<file path="src/rtl/ccr_pkg.sv">
// Shared definitions for the condition-code register unit: flag bit positions,
// branch-type encodings and the flag vector type.
package ccr_pkg;

    localparam int FLAG_N = 2;
    localparam int FLAG_C = 1;
    localparam int FLAG_Z = 0;

    localparam logic [1:0] BR_JZ  = 2'b00;
    localparam logic [1:0] BR_JN  = 2'b01;
    localparam logic [1:0] BR_JC  = 2'b10;
    localparam logic [1:0] BR_JMP = 2'b11;

    typedef logic [2:0] flags_t;

endpackage

</file>
<file path="src/rtl/flag_ccr_unit_if.sv">
// Bus between the execute stage / PC-select logic and the CCR unit.
// The master side drives flag writes, branch and interrupt requests; the slave is the CCR.
interface flag_ccr_unit_if #(
    parameter int PTR_W = 3
);
    import ccr_pkg::*;

    flags_t             alu_flag;
    flags_t             flag_we;
    logic               setc;
    logic               clrc;
    logic               br_valid;
    logic [1:0]         br_type;
    logic               int_save;
    logic               rti_restore;
    logic               stall;
    flags_t             flags;
    logic               branch_taken;
    logic [PTR_W-1:0]   stk_depth;
    logic               stk_err;

    modport master (
        output alu_flag, flag_we, setc, clrc, br_valid, br_type,
               int_save, rti_restore, stall,
        input  flags, branch_taken, stk_depth, stk_err
    );

    modport slave (
        input  alu_flag, flag_we, setc, clrc, br_valid, br_type,
               int_save, rti_restore, stall,
        output flags, branch_taken, stk_depth, stk_err
    );

endinterface

</file>
<file path="src/rtl/flag_shadow_stack.sv">
// LIFO of flag snapshots used across interrupt entry/return. Owns the depth
// pointer and flags illegal operations with a registered one-cycle error pulse.
module flag_shadow_stack
    import ccr_pkg::*;
#(
    parameter int DEPTH = 2,
    parameter int PTR_W = 3
) (
    input  logic             clk,
    input  logic             rst_n,
    input  logic             en,
    input  logic             push,
    input  logic             pop,
    input  flags_t           push_data,
    output flags_t           top,
    output logic [PTR_W-1:0] depth,
    output logic             empty,
    output logic             err
);

    flags_t           mem [DEPTH];
    logic [PTR_W-1:0] depth_q;
    logic             full;
    logic             push_ok;
    logic             pop_ok;
    logic             err_evt;
    logic             err_q;

    // A simultaneous push and pop keeps the pop and drops the push as an error.
    always_comb begin
        full    = (depth_q == PTR_W'(DEPTH));
        empty   = (depth_q == '0);
        pop_ok  = pop & ~empty;
        push_ok = push & ~pop & ~full;
        err_evt = (push & pop) | (push & full) | (pop & empty);
    end

    always_ff @(posedge clk) begin
        if (!rst_n) begin
            depth_q <= '0;
            err_q   <= 1'b0;
            for (int i = 0; i < DEPTH; i++) mem[i] <= '0;
        end else if (en) begin
            err_q <= err_evt;
            if (push_ok) begin
                for (int i = 0; i < DEPTH; i++)
                    if (depth_q == PTR_W'(i)) mem[i] <= push_data;
                depth_q <= depth_q + 1'b1;
            end else if (pop_ok) begin
                depth_q <= depth_q - 1'b1;
            end
        end
    end

    always_comb begin
        top = '0;
        for (int i = 0; i < DEPTH; i++)
            if (depth_q == PTR_W'(i + 1)) top = mem[i];
    end

    assign depth = depth_q;
    assign err   = err_q;

endmodule

</file>
<file path="src/rtl/flag_ccr_unit.sv">
// Condition-code register with branch resolution, clear-on-taken and interrupt shadow stack.
// Define FLAG_BYPASS_EN to forward same-cycle flag writes into branch evaluation and saves.
module flag_ccr_unit
    import ccr_pkg::*;
#(
    parameter int SHADOW_DEPTH = 2,
    parameter int PTR_W        = 3
) (
    input  logic           clk,
    input  logic           rst_n,
    flag_ccr_unit_if.slave bus
);

    flags_t flags_q;
    flags_t write_val;
    flags_t eff;
    flags_t cleared;
    flags_t next_flags;
    flags_t stk_top;
    logic   stk_empty;
    logic   cond;
    logic   bt_raw;
    logic   restore_ok;

    // setc together with clrc cancels out and leaves C alone.
    always_comb begin
        write_val = (bus.flag_we & bus.alu_flag) | (~bus.flag_we & flags_q);
        if (bus.setc && !bus.clrc)
            write_val[FLAG_C] = 1'b1;
        else if (bus.clrc && !bus.setc)
            write_val[FLAG_C] = 1'b0;
`ifdef FLAG_BYPASS_EN
        eff = write_val;
`else
        eff = flags_q;
`endif
    end

    always_comb begin
        cond = 1'b0;
        case (bus.br_type)
            BR_JZ:   cond = eff[FLAG_Z];
            BR_JN:   cond = eff[FLAG_N];
            BR_JC:   cond = eff[FLAG_C];
            default: cond = 1'b1;
        endcase
        bt_raw = bus.br_valid & cond;
    end

    // A taken conditional branch consumes the flag it tested; a restore overrides everything.
    always_comb begin
        cleared = write_val;
        if (bt_raw) begin
            case (bus.br_type)
                BR_JZ:   cleared[FLAG_Z] = 1'b0;
                BR_JN:   cleared[FLAG_N] = 1'b0;
                BR_JC:   cleared[FLAG_C] = 1'b0;
                default: cleared = write_val;
            endcase
        end
        restore_ok = bus.rti_restore & ~stk_empty;
        next_flags = restore_ok ? stk_top : cleared;
    end

    always_ff @(posedge clk) begin
        if (!rst_n)
            flags_q <= '0;
        else if (!bus.stall)
            flags_q <= next_flags;
    end

    flag_shadow_stack #(
        .DEPTH (SHADOW_DEPTH),
        .PTR_W (PTR_W)
    ) u_stack (
        .clk       (clk),
        .rst_n     (rst_n),
        .en        (~bus.stall),
        .push      (bus.int_save),
        .pop       (bus.rti_restore),
        .push_data (eff),
        .top       (stk_top),
        .depth     (bus.stk_depth),
        .empty     (stk_empty),
        .err       (bus.stk_err)
    );

    assign bus.flags        = flags_q;
    assign bus.branch_taken = rst_n & ~bus.stall & bt_raw;

endmodule

</file>
<file path="src/flat_wrapper.sv">
// flat-port wrapper written by rule: the top's interface ports become plain ports
module flag_ccr_unit_flat import ccr_pkg::*;
#(
    parameter int SHADOW_DEPTH = 2,
    parameter int PTR_W        = 3
)
  (clk, rst_n, bus_alu_flag, bus_flag_we, bus_setc, bus_clrc, bus_br_valid, bus_br_type, bus_int_save, bus_rti_restore, bus_stall, bus_flags, bus_branch_taken, bus_stk_depth, bus_stk_err);
  flag_ccr_unit_if #(.PTR_W(PTR_W)) bus_i ();
  input  logic clk;
  input  logic rst_n;
  input wire logic [$bits(bus_i.alu_flag)-1:0] bus_alu_flag;
  input wire logic [$bits(bus_i.flag_we)-1:0] bus_flag_we;
  input wire logic [$bits(bus_i.setc)-1:0] bus_setc;
  input wire logic [$bits(bus_i.clrc)-1:0] bus_clrc;
  input wire logic [$bits(bus_i.br_valid)-1:0] bus_br_valid;
  input wire logic [$bits(bus_i.br_type)-1:0] bus_br_type;
  input wire logic [$bits(bus_i.int_save)-1:0] bus_int_save;
  input wire logic [$bits(bus_i.rti_restore)-1:0] bus_rti_restore;
  input wire logic [$bits(bus_i.stall)-1:0] bus_stall;
  output wire logic [$bits(bus_i.flags)-1:0] bus_flags;
  output wire logic [$bits(bus_i.branch_taken)-1:0] bus_branch_taken;
  output wire logic [$bits(bus_i.stk_depth)-1:0] bus_stk_depth;
  output wire logic [$bits(bus_i.stk_err)-1:0] bus_stk_err;
  assign bus_i.alu_flag = bus_alu_flag;
  assign bus_i.flag_we = bus_flag_we;
  assign bus_i.setc = bus_setc;
  assign bus_i.clrc = bus_clrc;
  assign bus_i.br_valid = bus_br_valid;
  assign bus_i.br_type = bus_br_type;
  assign bus_i.int_save = bus_int_save;
  assign bus_i.rti_restore = bus_rti_restore;
  assign bus_i.stall = bus_stall;
  assign bus_flags = bus_i.flags;
  assign bus_branch_taken = bus_i.branch_taken;
  assign bus_stk_depth = bus_i.stk_depth;
  assign bus_stk_err = bus_i.stk_err;
  flag_ccr_unit #(.SHADOW_DEPTH(SHADOW_DEPTH), .PTR_W(PTR_W)) u_core (.clk(clk), .rst_n(rst_n), .bus(bus_i));
endmodule
</file>
<file path="config.mk">
export PLATFORM = asap7
export DESIGN_NAME = flag_ccr_unit_flat
export DESIGN_NICKNAME = d
export VERILOG_FILES = /design/src/rtl/ccr_pkg.sv /design/src/rtl/flag_ccr_unit_if.sv /design/src/rtl/flag_shadow_stack.sv /design/src/rtl/flag_ccr_unit.sv /design/src/flat_wrapper.sv
export SDC_FILE = /design/constraint.sdc
export NUM_CORES = 1
export LEC_CHECK = 0
export BUFFER_PORTS_ARGS = -buffer_cell BUFx3_ASAP7_75t_R
export CAP_MARGIN = 5
export CELL_PAD_IN_SITES_DETAIL_PLACEMENT = 0
export CELL_PAD_IN_SITES_GLOBAL_PLACEMENT = 1
export CORE_MARGIN = 1
export CORE_UTILIZATION = 44
export CORNER = TC
export CTS_CLUSTER_SIZE = 28
export DETAILED_ROUTE_END_ITERATION = 10
export GPL_TIMING_DRIVEN = 0
export PLACE_DENSITY = 0.93
export SYNTH_ARGS = -nofsm -noshare
export SYNTH_HDL_FRONTEND = slang
export SYNTH_SLANG_ARGS = --single-unit
</file>
<file path="constraint.sdc">
# times in ps, capacitances in fF
create_clock -name clk -period 320 [get_ports clk]
set_input_delay 96 -clock clk [delete_from_list [all_inputs] [get_ports clk]]
set_output_delay 96 -clock clk [all_outputs]
set_load 2 [all_outputs]
</file>
Yosys cells after proc, flatten, opt, wreduce, memory -nomap -nowiden

Memory sizes are Yosys's and may differ from the RTL's.
Index checks and enable logic that the tools add are counted.

Memory bits (writable): 6
Flip-flop bits (word level): 7
Input bits: 16
Memories kept: 1
Output and inout port bits: 8
Logic and storage cells: 64

Memory list:

| name               | words | width | rd ports | clocked after Yosys merged registers in | wr ports | line                    | source |
|---|---|---|---|---|---|---|---|
| u_core.u_stack.mem | 2     | 3     | 2        | 0                                       | 2        | flag_shadow_stack.sv:21 | `flags_t mem [DEPTH];` |

Bitwise operators: 21
Muxes and demuxes: 25
Reduce and logical (&&, ||, !) cells: 8
Add/sub/neg operators: 2
Eq/ne operators: 4

Operators with widths:

| cell                                                | count |
|---|---|
| 2-to-1 mux 3 bit                                    | 8 |
| 2-to-1 mux 1 bit                                    | 16 |
| AND 1 bit                                           | 9 |
| AND 3 bit                                           | 2 |
| inverter 1 bit                                      | 4 |
| OR 1 bit                                            | 4 |
| adder 3 x 1 -> 3 bit, second input constant         | 1 |
| equality test 3 x 1 -> 1 bit, second input constant | 1 |
| equality test 3 x 2 -> 1 bit, second input constant | 1 |
| logical NOT 3 bit                                   | 1 |
| inverter 3 bit                                      | 1 |
| OR 3 bit                                            | 1 |
| case mux 1 bit (3 select lines)                     | 1 |
| subtractor 3 x 1 -> 3 bit, second input constant    | 1 |
| equality test 2 x 1 -> 1 bit, second input constant | 1 |
| equality test 2 bit, second input constant          | 1 |
| logical AND 1 bit                                   | 2 |
| logical NOT 1 bit                                   | 2 |
| logical NOT 2 bit                                   | 1 |
| AND reduction 2 bit                                 | 1 |
| nonzero test 2 bit                                  | 1 |

Logic depth before layout (Yosys ltp)

Gate-level depths: netlist of the first run.

Word-level depth: 8
Gate-level depth with buffers: 5
Mapped depth without buffers: 4

Cells and area by module

A second synthesis of the first run with hierarchy kept.

Cells, all modules: 122
Area total of the unflattened synthesis: 14.274 um^2

Modules (own cells, without submodules):

| module            | cells each | instances | area each (um^2) | seq. area each (um^2) |
|---|---|---|---|---|
| flag_shadow_stack | 82         | 1         | 10.148           | 2.916 |
| flag_ccr_unit     | 40         | 1         | 4.126            | 0.875 |

Least setup slack after synthesis of the first run

Ideal clock, no wire load.

Kind: in2out
From: input bus_stall
To: output bus_branch_taken
Path slack: 33.3 ps
Cell stages on the path: 3
Data required time: 224.0 ps
Path buffers: 1
Arrival: 190.7 ps
Cells stage by stage: BUFx2 INVx1 AND5x1

Word-level cells in the longest chain between the ends: 3

RTL lines:

| what                            | line                | source |
|---|---|---|
| from (decl)                     | flat_wrapper.sv:19  | `input wire logic [$bits(bus_i.stall)-1:0] bus_stall;` |
| inverter 1 bit (no source line) | --                  |  |
| AND 1 bit (2 in series)         | flag_ccr_unit.sv:89 | `assign bus.branch_taken = rst_n & ~bus.stall & bt_raw;` |
| to (decl)                       | flat_wrapper.sv:21  | `output wire logic [$bits(bus_i.branch_taken)-1:0] bus_branch_taken;` |

Every way passes these cells.

Worst setup path in the final report of the first run

From: input bus_br_type[1]
To: output bus_branch_taken

Word-level cells in the longest chain between the ends: 4
Elaborated cells between the ends (all ways): 6
Classes of those cells: eq/ne: 2; mux: 1; bitwise: 2; reduce/logical: 1

RTL lines:

| what                                        | line                | source |
|---|---|---|
| from (decl)                                 | flat_wrapper.sv:16  | `input wire logic [$bits(bus_i.br_type)-1:0] bus_br_type;` |
| equality test 2 bit (tied with other cells) | flag_ccr_unit.sv:41 | `case (bus.br_type)` |
| case mux 1 bit (3 select lines) (*)         | flag_ccr_unit.sv:41 |  |
| AND 1 bit (*)                               | flag_ccr_unit.sv:47 | `bt_raw = bus.br_valid & cond;` |
| AND 1 bit (*)                               | flag_ccr_unit.sv:89 |  |

Mark *: on every way between the ends. The rest lies on a longest branch, timed or not.

==> metrics.txt, run 1 <==
status complete, no violations; via count 1076; Worst Tran Pin Value 66.1 ps; worst clock skew 1.83 ps; IO Pins 24; max-cap check violation count 0; Nets 155; FP Rows 20; clk slew on worst S/H paths 24 ps; wl on M2 109 um; Adder-Cell Fraction of Synth Area 0%; Area Growth Syn to Fin 28.0%; Mapped Nets 127; gr ovfl total 0; Period minus WS final 316 ps; register area share after synthesis 28.6%; CP required 224 ps; CP bufs+invs 2; CP Cell Sequence BUFx12f -> AND2x4 -> AO21x1 -> NAND2x1 -> AND5x1 -> BUFx3; power density over cell area 7760 mW/mm2; worst slack, placed -5.25 ps; Placer Congestion 0.471; WL final 255 um; top_reg_cell synth DFFHQNx1; I/O Buffers 21; M3 Wirelength 114 um; first-pass GRT wire length 442 um; Setup Crit Path Kind input port to primary output; Synth area leader DFFHQNx1; Top Family by Delay on Critical Path simple AND/OR/NAND/NOR gates; CTS root buffer BUFx2; CTS max path bufs 2; Initial DRC Count 18; hold buffer count at cts 0; fill count 167; CP Capture Type primary output; Max VDD drop 3.65 mV; CTS buffer count 3; CTS tree done; vias per std cell 6.04; pin count of the biggest net entering global routing 11; crit start category input port; HPWL after DPL 195 um; placement-stage cell area 16.2 um2; unrepaired setup endpoints after global routing no; Synth cell types 29; Synth area leaders DFFHQNx1 (29%), OA211x2 (8.8%), NAND2x1 (7.3%); register area 3.79 um2; xor/xnor cell area share of the yosys netlist 2.53%; First-pass DRT Iterations 3; area of the multi-input gates 8.11 um2; Worst Hold Class flip-flop to flip-flop; Final Cell Area 16.9 um2; Post-synth ARST share 0%; Total GRT Usage 5.77%; YS warnings 1; CTS HTree Levels 1; vias in the first global route 1062; Pwr Total 0.000131 W; diodes inserted 0; CP max stage delay 38 ps; Syn Inst Count 111; Worst Slack Setup Final 4.45 ps; Rel. slew slack 79.4%; Die ar. 56.0 um2; CP max-delay cell AND5x1; most instantiated cells after synthesis INVx1 (14), DFFHQNx1 (13), NAND2x1 (11); DRC violations left 0; Worst EP arrival 220 ps; core area 29.5 um2; Clk Latency, worst-skew pair 41 ps; max-slew violation count 0; largest family of logic cells by synthesized area simple AND/OR/NAND/NOR gates; Hold Vio Cnt, Final 0; most instantiated library cell after synthesis INVx1; critical path peak fanout 4; clock sinks 13; Synth Cell Area 13.2 um2; Simple-Gate Fraction of Synth Area 30.7%; Compound-Gate Fraction of Synth Area 27.5%; crit share post-route 98.6%; Lkg Pwr 15.0 nW; routed wire length on M4 18 um; initial core utilization 45.0%; # setup viols final 0; Yosys top cell area share 28.6%; antenna violation net count after detailed routing 0; Mapped Avg Cell Area 0.119 um2; Max Freq 3.17 GHz; Die Span Y 7.49 um; Avg WL per Cell 1.43 um; Synth Register Bits 13; Die X 7.49 um; share of cells above drive strength 1 44.9%
[what timing repair did]
action | in CTS | in global routing
pin swaps | 2 | 2
endpoints found under the setup margin | 1 | 1
setup buffers | 1 | 1
resized for setup | 3 | 1
cloned | 0 | 0
[cells in the final DEF, fill, tap and decap left out, drive strengths merged]
| master | count |
|---|---|
| OR5 | 3 |
| AND2 | 6 |
| AO221 | 2 |
| DFFHQN | 13 |
| NOR2 | 5 |
| AO21 | 6 |
| AOI221 | 1 |
| OR3 | 6 |
| AND3 | 2 |
| OA21 | 4 |
| XNOR2 | 2 |
| BUF | 34 |
| OA31 | 2 |
| AOI21 | 2 |
| OR2 | 2 |
| OAI21 | 2 |
| NAND2 | 11 |
| OR4 | 3 |
| OA211 | 10 |
| AND5 | 3 |
| AO22 | 1 |
| AND4 | 2 |
| INV | 16 |
[metrics by stage]
step           std cells  TNS (ps)  utilization (%)  hold WS (ps)
2_1_floorplan        111         0                -          80.9
3_3_place_gp         172     -3.82             55.1          76.8
4_1_cts              177         0             56.8          77.4
6_report             178         0             57.5          76.7
3_5_place_dp         172     -5.25             55.1          77.5
5_1_grt              178         0             57.5          79.1
[kinds of logic (layout without fill, tap and decap cells)]
| group | after synthesis | after routing |
|---|---|---|
| buffers and inverters | 23 | 50 |
| AO/OA/AOI/OAI | 30 | 30 |
| XOR/XNOR | 2 | 2 |
| AND/OR/NAND/NOR | 43 | 43 |
| flip-flops | 13 | 13 |
[report_power, final]
| group | internal (W) | leakage [nW] | switching, W |
|---|---|---|---|
| Clock | 0.0000127 | 0.273 | 0.0000157 |
| Combinational | 0.0000251 | 11.8 | 0.0000212 |
| Sequential | 0.0000531 | 2.90 | 0.00000351 |
[worst reg2reg max path, stage delays in order (launching register included)]
cell,delay [ps]
DFFHQNx1,78
AND2x4,31
AOI221x1,35
OA211x2,57
AO21x2,26
[worst paths after layout]
check                     startpoint                      end  slack, ps  cells after the start
max reg2reg  u_core.u_stack.depth[2]  u_core.u_stack.depth[2]         93                      4
max                   bus_br_type[1]         bus_branch_taken          4                      6
min               u_core.u_stack.err       u_core.u_stack.err         77                      2
min reg2reg       u_core.u_stack.err       u_core.u_stack.err         77                      2
[routing by layer]
metal | part of all wire, % | global-route usage (%)
M7 | 0 | 0
M6 | 0 | 0
M5 | 4.3 | 2.15
M4 | 7.1 | 1.60
M3 | 45 | 10.9
M2 | 43 | 13.5
[state kept, by name, indices dropped and copies added (netlist names)]
register	cells
u_core.u_stack.err	1
u_core.u_stack.depth	3
u_core.bus.flags	3
u_core.u_stack.mem	6
[layout make-up]
class / instances / area share, %
multi-input combinational: 75 / 47.8
buffer: 7 / 3.96
clock buffer: 4 / 1.72
timing repair buffer: 23 / 12.9
inverter: 16 / 4.30
tap: 40 / 6.88
sequential: 13 / 22.4
(Power assumes the default switching activity.)
==> run 2: changes to the inputs <==
--- a/config.mk
+++ b/config.mk
@@ -10,12 +10,14 @@
 export CELL_PAD_IN_SITES_DETAIL_PLACEMENT = 0
 export CELL_PAD_IN_SITES_GLOBAL_PLACEMENT = 1
 export CORE_MARGIN = 1
-export CORE_UTILIZATION = 44
+export CORE_UTILIZATION = 32
 export CORNER = TC
+export CTS_BUF_LIST = BUFx8_ASAP7_75t_R
+export CTS_CLUSTER_DIAMETER = 25
 export CTS_CLUSTER_SIZE = 28
 export DETAILED_ROUTE_END_ITERATION = 10
 export GPL_TIMING_DRIVEN = 0
-export PLACE_DENSITY = 0.93
+export PLACE_DENSITY = 0.74
 export SYNTH_ARGS = -nofsm -noshare
 export SYNTH_HDL_FRONTEND = slang
 export SYNTH_SLANG_ARGS = --single-unit
==> run 2 against run 1 <==
  * Clock skew is 0.53 ps lower
  * Largest cell class unchanged
  * Largest power group unchanged
  * Clock power is 79% higher
  * Sequential power is 1% higher
  * Flip-flop and latch count stayed put
  * Final area is 2.3% higher
  * Cell count is 2.8% higher
  * Critical endpoint unchanged
  * Register-to-register slack hardly changed
==> metrics.txt, run 2 (synthesis results as in run 1) <==
CP Capture Type primary output; CTS tree done; crit share post-route 99.2% (+0.62 points); CP required 224 ps (about the same); Die X 8.43 um (+13%); worst slack, placed -6.53 ps (-1.27 ps); Hold Vio Cnt, Final 0 (unchanged); placed instance count 178 (+3.5%); Worst Hold Class flip-flop to flip-flop; Lkg Pwr 15.4 nW (+2.8%); sw frac 28.0% (-2.7 points); Clk Latency, worst-skew pair 43 ps (+2 ps); hold buffer count at cts 0 (unchanged); DRC violations left 0 (unchanged); Die ar. 71.1 um2 (+27%); # setup viols final 0 (unchanged); CTS max path bufs 2 (unchanged); Logic pwr share 30.1% (-5.2 points); Worst EP arrival 222 ps (+2 ps); Setup Crit Path Kind input port to primary output; routed wire length on M4 25 um (+39%); Avg WL per Cell 1.54 um (+7.2%); fill count 227 (+36%); clock sinks 13 (unchanged); Hold Slack 76.0 ps (-0.664 ps); First-pass DRT Iterations 2 (-1); clk slew on worst S/H paths 13 ps (-11 ps); antenna violation net count after detailed routing 0 (unchanged); gr ovfl total 0 (unchanged); Switching Power 0.0000434 W (+7.2%); most flop-heavy register u_core.u_stack.mem; I/O Buffers 21 (unchanged); M3 Wirelength 123 um (+7.9%); CTS root buffer BUFx8; diodes inserted 0 (unchanged); commonest cells after routing, fill and taps aside BUFx3 (22), INVx1 (13), DFFHQNx1 (13), NAND2x1 (11), OA211x2 (10); Max VDD drop 2.80 mV (-23%); Rel. slew slack 78.9% (-0.45 points); Nets 154 (-0.65%); Die Span Y 8.43 um (+13%); CTS buffer count 3 (unchanged); CTS HTree Levels 1 (unchanged); wl on M2 121 um (+11%); Worst Slack Setup Final 2.46 ps (-1.99 ps); vias per std cell 5.97 (-1.3%); first-pass GRT wire length 449 um (+1.6%); critical path peak fanout 5 (+1); via count 1092 (+1.5%); WL final 281 um (+10%); initial core utilization 33.5% (-11 points); max-slew violation count 0 (unchanged); core area 39.6 um2 (+34%); Max Freq 3.15 GHz (-0.63%); crit start category input port; vias in the first global route 1028 (-3.2%); design internal power 0.000111 W (+22%); pin count of the biggest net entering global routing 11 (unchanged); share of cells above drive strength 1 45.3% (+0.33 points); power density over cell area 8920 mW/mm2 (+15%); Placer Congestion 0.498 (+5.8%); sequential power share 37.0% (-6.1 points); HPWL after DPL 215 um (+10%); Period minus WS final 318 ps (+1.99 ps); status complete, no violations; unrepaired setup endpoints after global routing no; Total GRT Usage 5.03% (-0.74 points); Layout Cells excl Fill 183 (+2.8%); Pwr Total 0.000155 W (+18%); max-cap check violation count 0 (unchanged); Clk network pwr share 32.9% (+11 points); commonest non-fill, non-tap cell in the layout BUFx3; FP Rows 23 (+15%); Worst Tran Pin Value 67.5 ps (+1.45 ps); Area Growth Syn to Fin 30.9%; number of flip-flops in the largest register 6 (unchanged); worst clock skew 1.31 ps (-0.529 ps); Initial DRC Count 27 (+9); IO Pins 24 (unchanged)
[run 2: final timing paths]
path | start | to | slack, ps | cells past startpoint
worst max-delay path | bus_br_type[1] | bus_branch_taken | 2 | 6
worst max register to register | u_core.u_stack.depth[2] | u_core.u_stack.depth[2] | 93 | 4
worst min register to register | u_core.u_stack.err | u_core.u_stack.err | 76 | 2
worst min-delay path | u_core.u_stack.err | u_core.u_stack.err | 76 | 2
[run 2: per-layer routing]
| layer | GRT usage, % | vias to the layer above | part of all wire (%) |
|---|---|---|---|
| M1 | - | 445 | - |
| M2 | 11.5 | 586 | 43 |
| M3 | 9.59 | 50 | 44 |
| M4 | 1.92 | 11 | 8.9 |
| M5 | 1.51 | 0 | 3.2 |
| M6 | 0 | 0 | 0 |
| M7 | 0 | - | 0 |
[run 2: power by group through the flow]
stage	sequential, W	clock, W	combinational (W)
detailed placement	0.0000587	0	0.0000450
CTS	0.0000572	0.0000514	0.0000463
global route	0.0000574	0.0000530	0.0000486
global placement	0.0000587	0	0.0000447
finish	0.0000572	0.0000509	0.0000466
floorplan	0.0000583	0	0.0000333
[run 2: timing repair]
item | in CTS | in global routing
gates resized for setup | 3 | 2
endpoints found under the setup margin | 1 | 1
pin swaps | 2 | 1
setup buffers | 1 | 0
[run 2: metrics by stage]
step / area [um2] / setup TNS [ps] / utilization (%)
5_1_grt: 17.3 / 0 / 43.8
4_1_cts: 17.2 / 0 / 43.5
3_5_place_dp: 16.4 / -6.53 / 41.5
2_1_floorplan: 13.2 / 0 / -
3_3_place_gp: 16.4 / -4.48 / 41.5
6_report: 17.3 / 0 / 43.8
[run 2: final cells by class]
class / instances / area (um2) / share of cell area, %
clock inverter: 1 / 0.0583 / 0.336
multi-input combinational: 75 / 8.11 / 46.8
sequential: 13 / 3.79 / 21.9
clock buffer: 3 / 0.525 / 3.03
tap: 46 / 1.34 / 7.74
inverter: 16 / 0.744 / 4.29
buffer: 7 / 0.671 / 3.87
timing repair buffer: 22 / 2.10 / 12.1
[run 2: worst max-delay path: stages]
cell and delay (ps):
BUFx12f 14, AND2x4 17, AO21x1 24, NAND2x1 11
AND5x1 38, BUFx3 20
==> run 3: changes to the inputs <==
--- a/config.mk
+++ b/config.mk
@@ -10,14 +10,13 @@
 export CELL_PAD_IN_SITES_DETAIL_PLACEMENT = 0
 export CELL_PAD_IN_SITES_GLOBAL_PLACEMENT = 1
 export CORE_MARGIN = 1
-export CORE_UTILIZATION = 32
+export CORE_UTILIZATION = 45
 export CORNER = TC
 export CTS_BUF_LIST = BUFx8_ASAP7_75t_R
 export CTS_CLUSTER_DIAMETER = 25
-export CTS_CLUSTER_SIZE = 28
 export DETAILED_ROUTE_END_ITERATION = 10
 export GPL_TIMING_DRIVEN = 0
-export PLACE_DENSITY = 0.74
+export PLACE_DENSITY = 0.95
 export SYNTH_ARGS = -nofsm -noshare
 export SYNTH_HDL_FRONTEND = slang
 export SYNTH_SLANG_ARGS = --single-unit
==> run 3 against run 2 <==
  * Clock-buffer cell count unchanged
  * Register-to-register slack better by 2 ps
  * Cell count fell by 4.4%
  * Flip-flop and latch count unchanged
  * Highest routed layer unchanged
==> metrics.txt, run 3 (synthesis results as in run 1) <==
worst clock skew 1.15 ps (-0.156 ps); most flop-heavy register u_core.u_stack.mem; # setup viols final 0 (unchanged); antenna violation net count after detailed routing 0 (unchanged); Max Freq 3.15 GHz (+0.12%); Period minus WS final 317 ps (-0.365 ps); DRC violations left 0 (unchanged); Lkg Pwr 15.4 nW (-0.33%); Fin Setup TNS 0 ps (unchanged); commonest cells after routing, fill and taps aside BUFx3 (22), INVx1 (15), DFFHQNx1 (13), NAND2x1 (11), OA211x2 (10); CTS buffer count 3 (unchanged); pin count of the biggest net entering global routing 11 (unchanged); core area 27.4 um2 (-31%); via count 1141 (+4.5%); Logic pwr share 30.2% (about the same); Final Cell Area 17.1 um2 (-1.5%); initial core utilization 48.3% (+15 points); Worst Tran Pin Value 65.1 ps (-2.45 ps); sequential power share 37.5% (+0.5 points); Die Span Y 7.42 um (-12%); placement-stage cell area 16.2 um2 (-1.4%); Clk Latency, worst-skew pair 43 ps (about the same); Worst Hold Class flip-flop to flip-flop; HPWL after DPL 202 um (-6.2%); diodes inserted 0 (unchanged); Placer Congestion 0.483 (-3.1%); status complete, no violations; CTS root buffer BUFx8; share of cells above drive strength 1 43.8% (-1.5 points); crit start category input port; Clk network pwr share 32.2% (-0.7 points); Nets 154 (unchanged); Worst Slack Setup Final 2.82 ps (+0.365 ps); CP Capture Type primary output; vias in the first global route 995 (-3.2%); I/O Buffers 21 (unchanged); Worst EP arrival 221 ps (about the same); Initial DRC Count 12 (-56%); Setup Crit Path Kind input port to primary output; CTS max path bufs 2 (unchanged); commonest non-fill, non-tap cell in the layout BUFx3; gr ovfl total 0 (unchanged); Max VDD drop 4.88 mV (+75%); crit share post-route 99.1% (-0.11 points); Avg WL per Cell 1.53 um (-0.27%); clk slew on worst S/H paths 12 ps (about the same); Hold Vio Cnt, Final 0 (unchanged); hold buffer count at cts 0 (unchanged); Switching Power 0.0000418 W (-3.6%); Pwr Total 0.000153 W (-1.1%); max-cap check violation count 0 (unchanged); Rel. slew slack 79.7% (+0.77 points); clock sinks 13 (unchanged); CP required 224 ps (about the same); fill count 159 (-30%); design internal power 0.000111 W (-0.18%); Die X 7.42 um (-12%); Hold Slack 76.5 ps (+0.422 ps); FP Rows 19 (-17%); IO Pins 24 (unchanged); CTS HTree Levels 1 (unchanged); Total GRT Usage 6.01% (+0.98 points); Area Growth Syn to Fin 29.0%; number of flip-flops in the largest register 6 (unchanged); sw frac 27.3% (-0.71 points); First-pass DRT Iterations 2 (unchanged); vias per std cell 6.52 (+9.3%); worst slack, placed -5.88 ps (+0.651 ps); WL final 268 um (-4.6%); CTS tree done; Die ar. 55.1 um2 (-23%); first-pass GRT wire length 445 um (-0.89%); power density over cell area 8960 mW/mm2 (+0.37%); critical path peak fanout 5 (unchanged); max-slew violation count 0 (unchanged); unrepaired setup endpoints after global routing yes
run 3: changes by cell type in the layout (fill, tap and decap cells not counted):
cell / previous run / this run
INVx2: 4 / 2
INVx1: 13 / 15
run 3: worst paths after layout:
check                           from                       to  slack, ps  cells after the start
max                   bus_br_type[1]         bus_branch_taken          3                      6
min reg2reg       u_core.u_stack.err       u_core.u_stack.err         76                      2
max reg2reg  u_core.u_stack.depth[0]  u_core.u_stack.depth[2]         96                      5
min               u_core.u_stack.err       u_core.u_stack.err         76                      2
run 3: critical path, cell delays in order:
cell and delay (ps):
BUFx12f 14, AND2x4 17, AO21x1 23, NAND2x1 11
AND5x1 39, BUFx3 21
run 3: layout make-up:
type                            count  area (um2)  area share (%)
Multi-Input combinational cell     75        8.11            47.5
Sequential cell                    13        3.79            22.2
Timing Repair Buffer               22        2.10            12.3
Tap cell                           38        1.11            6.49
Inverter                           16       0.729            4.27
Buffer                              7       0.671            3.93
Clock buffer                        3       0.525            3.07
Clock inverter                      1      0.0437           0.256
run 3: metrics by stage:
stage	util (%)	cells
after floorplan	-	111
final	62.3	175
after detailed placement	59.0	170
after global placement	59.0	170
after global routing	62.3	175
after CTS	61.8	175
run 3: timing repair:
| item | in CTS | in global routing |
|---|---|---|
| setup buffers | 1 | 0 |
| setup endpoints to repair | 1 | 1 |
| pin swaps | 2 | 1 |
| resized for setup | 3 | 1 |
run 3: routing by layer:
layer / up-vias / track usage (%) / wire length [um]
M3: 73 / 10.9 / 119
M2: 607 / 14.3 / 114
M4: 17 / 1.88 / 24
M1: 444 / - / -
M7: - / 0 / 0
M6: 0 / 0 / 0
M5: 0 / 2.29 / 10
run 3: power by group through the flow:
stage | clock (W) | combinational (W) | sequential, W
after floorplan | 0 | 0.0000333 | 0.0000583
after global placement | 0 | 0.0000442 | 0.0000587
after detailed placement | 0 | 0.0000445 | 0.0000588
after CTS | 0.0000496 | 0.0000459 | 0.0000574
after global routing | 0.0000509 | 0.0000482 | 0.0000576
final | 0.0000493 | 0.0000462 | 0.0000574
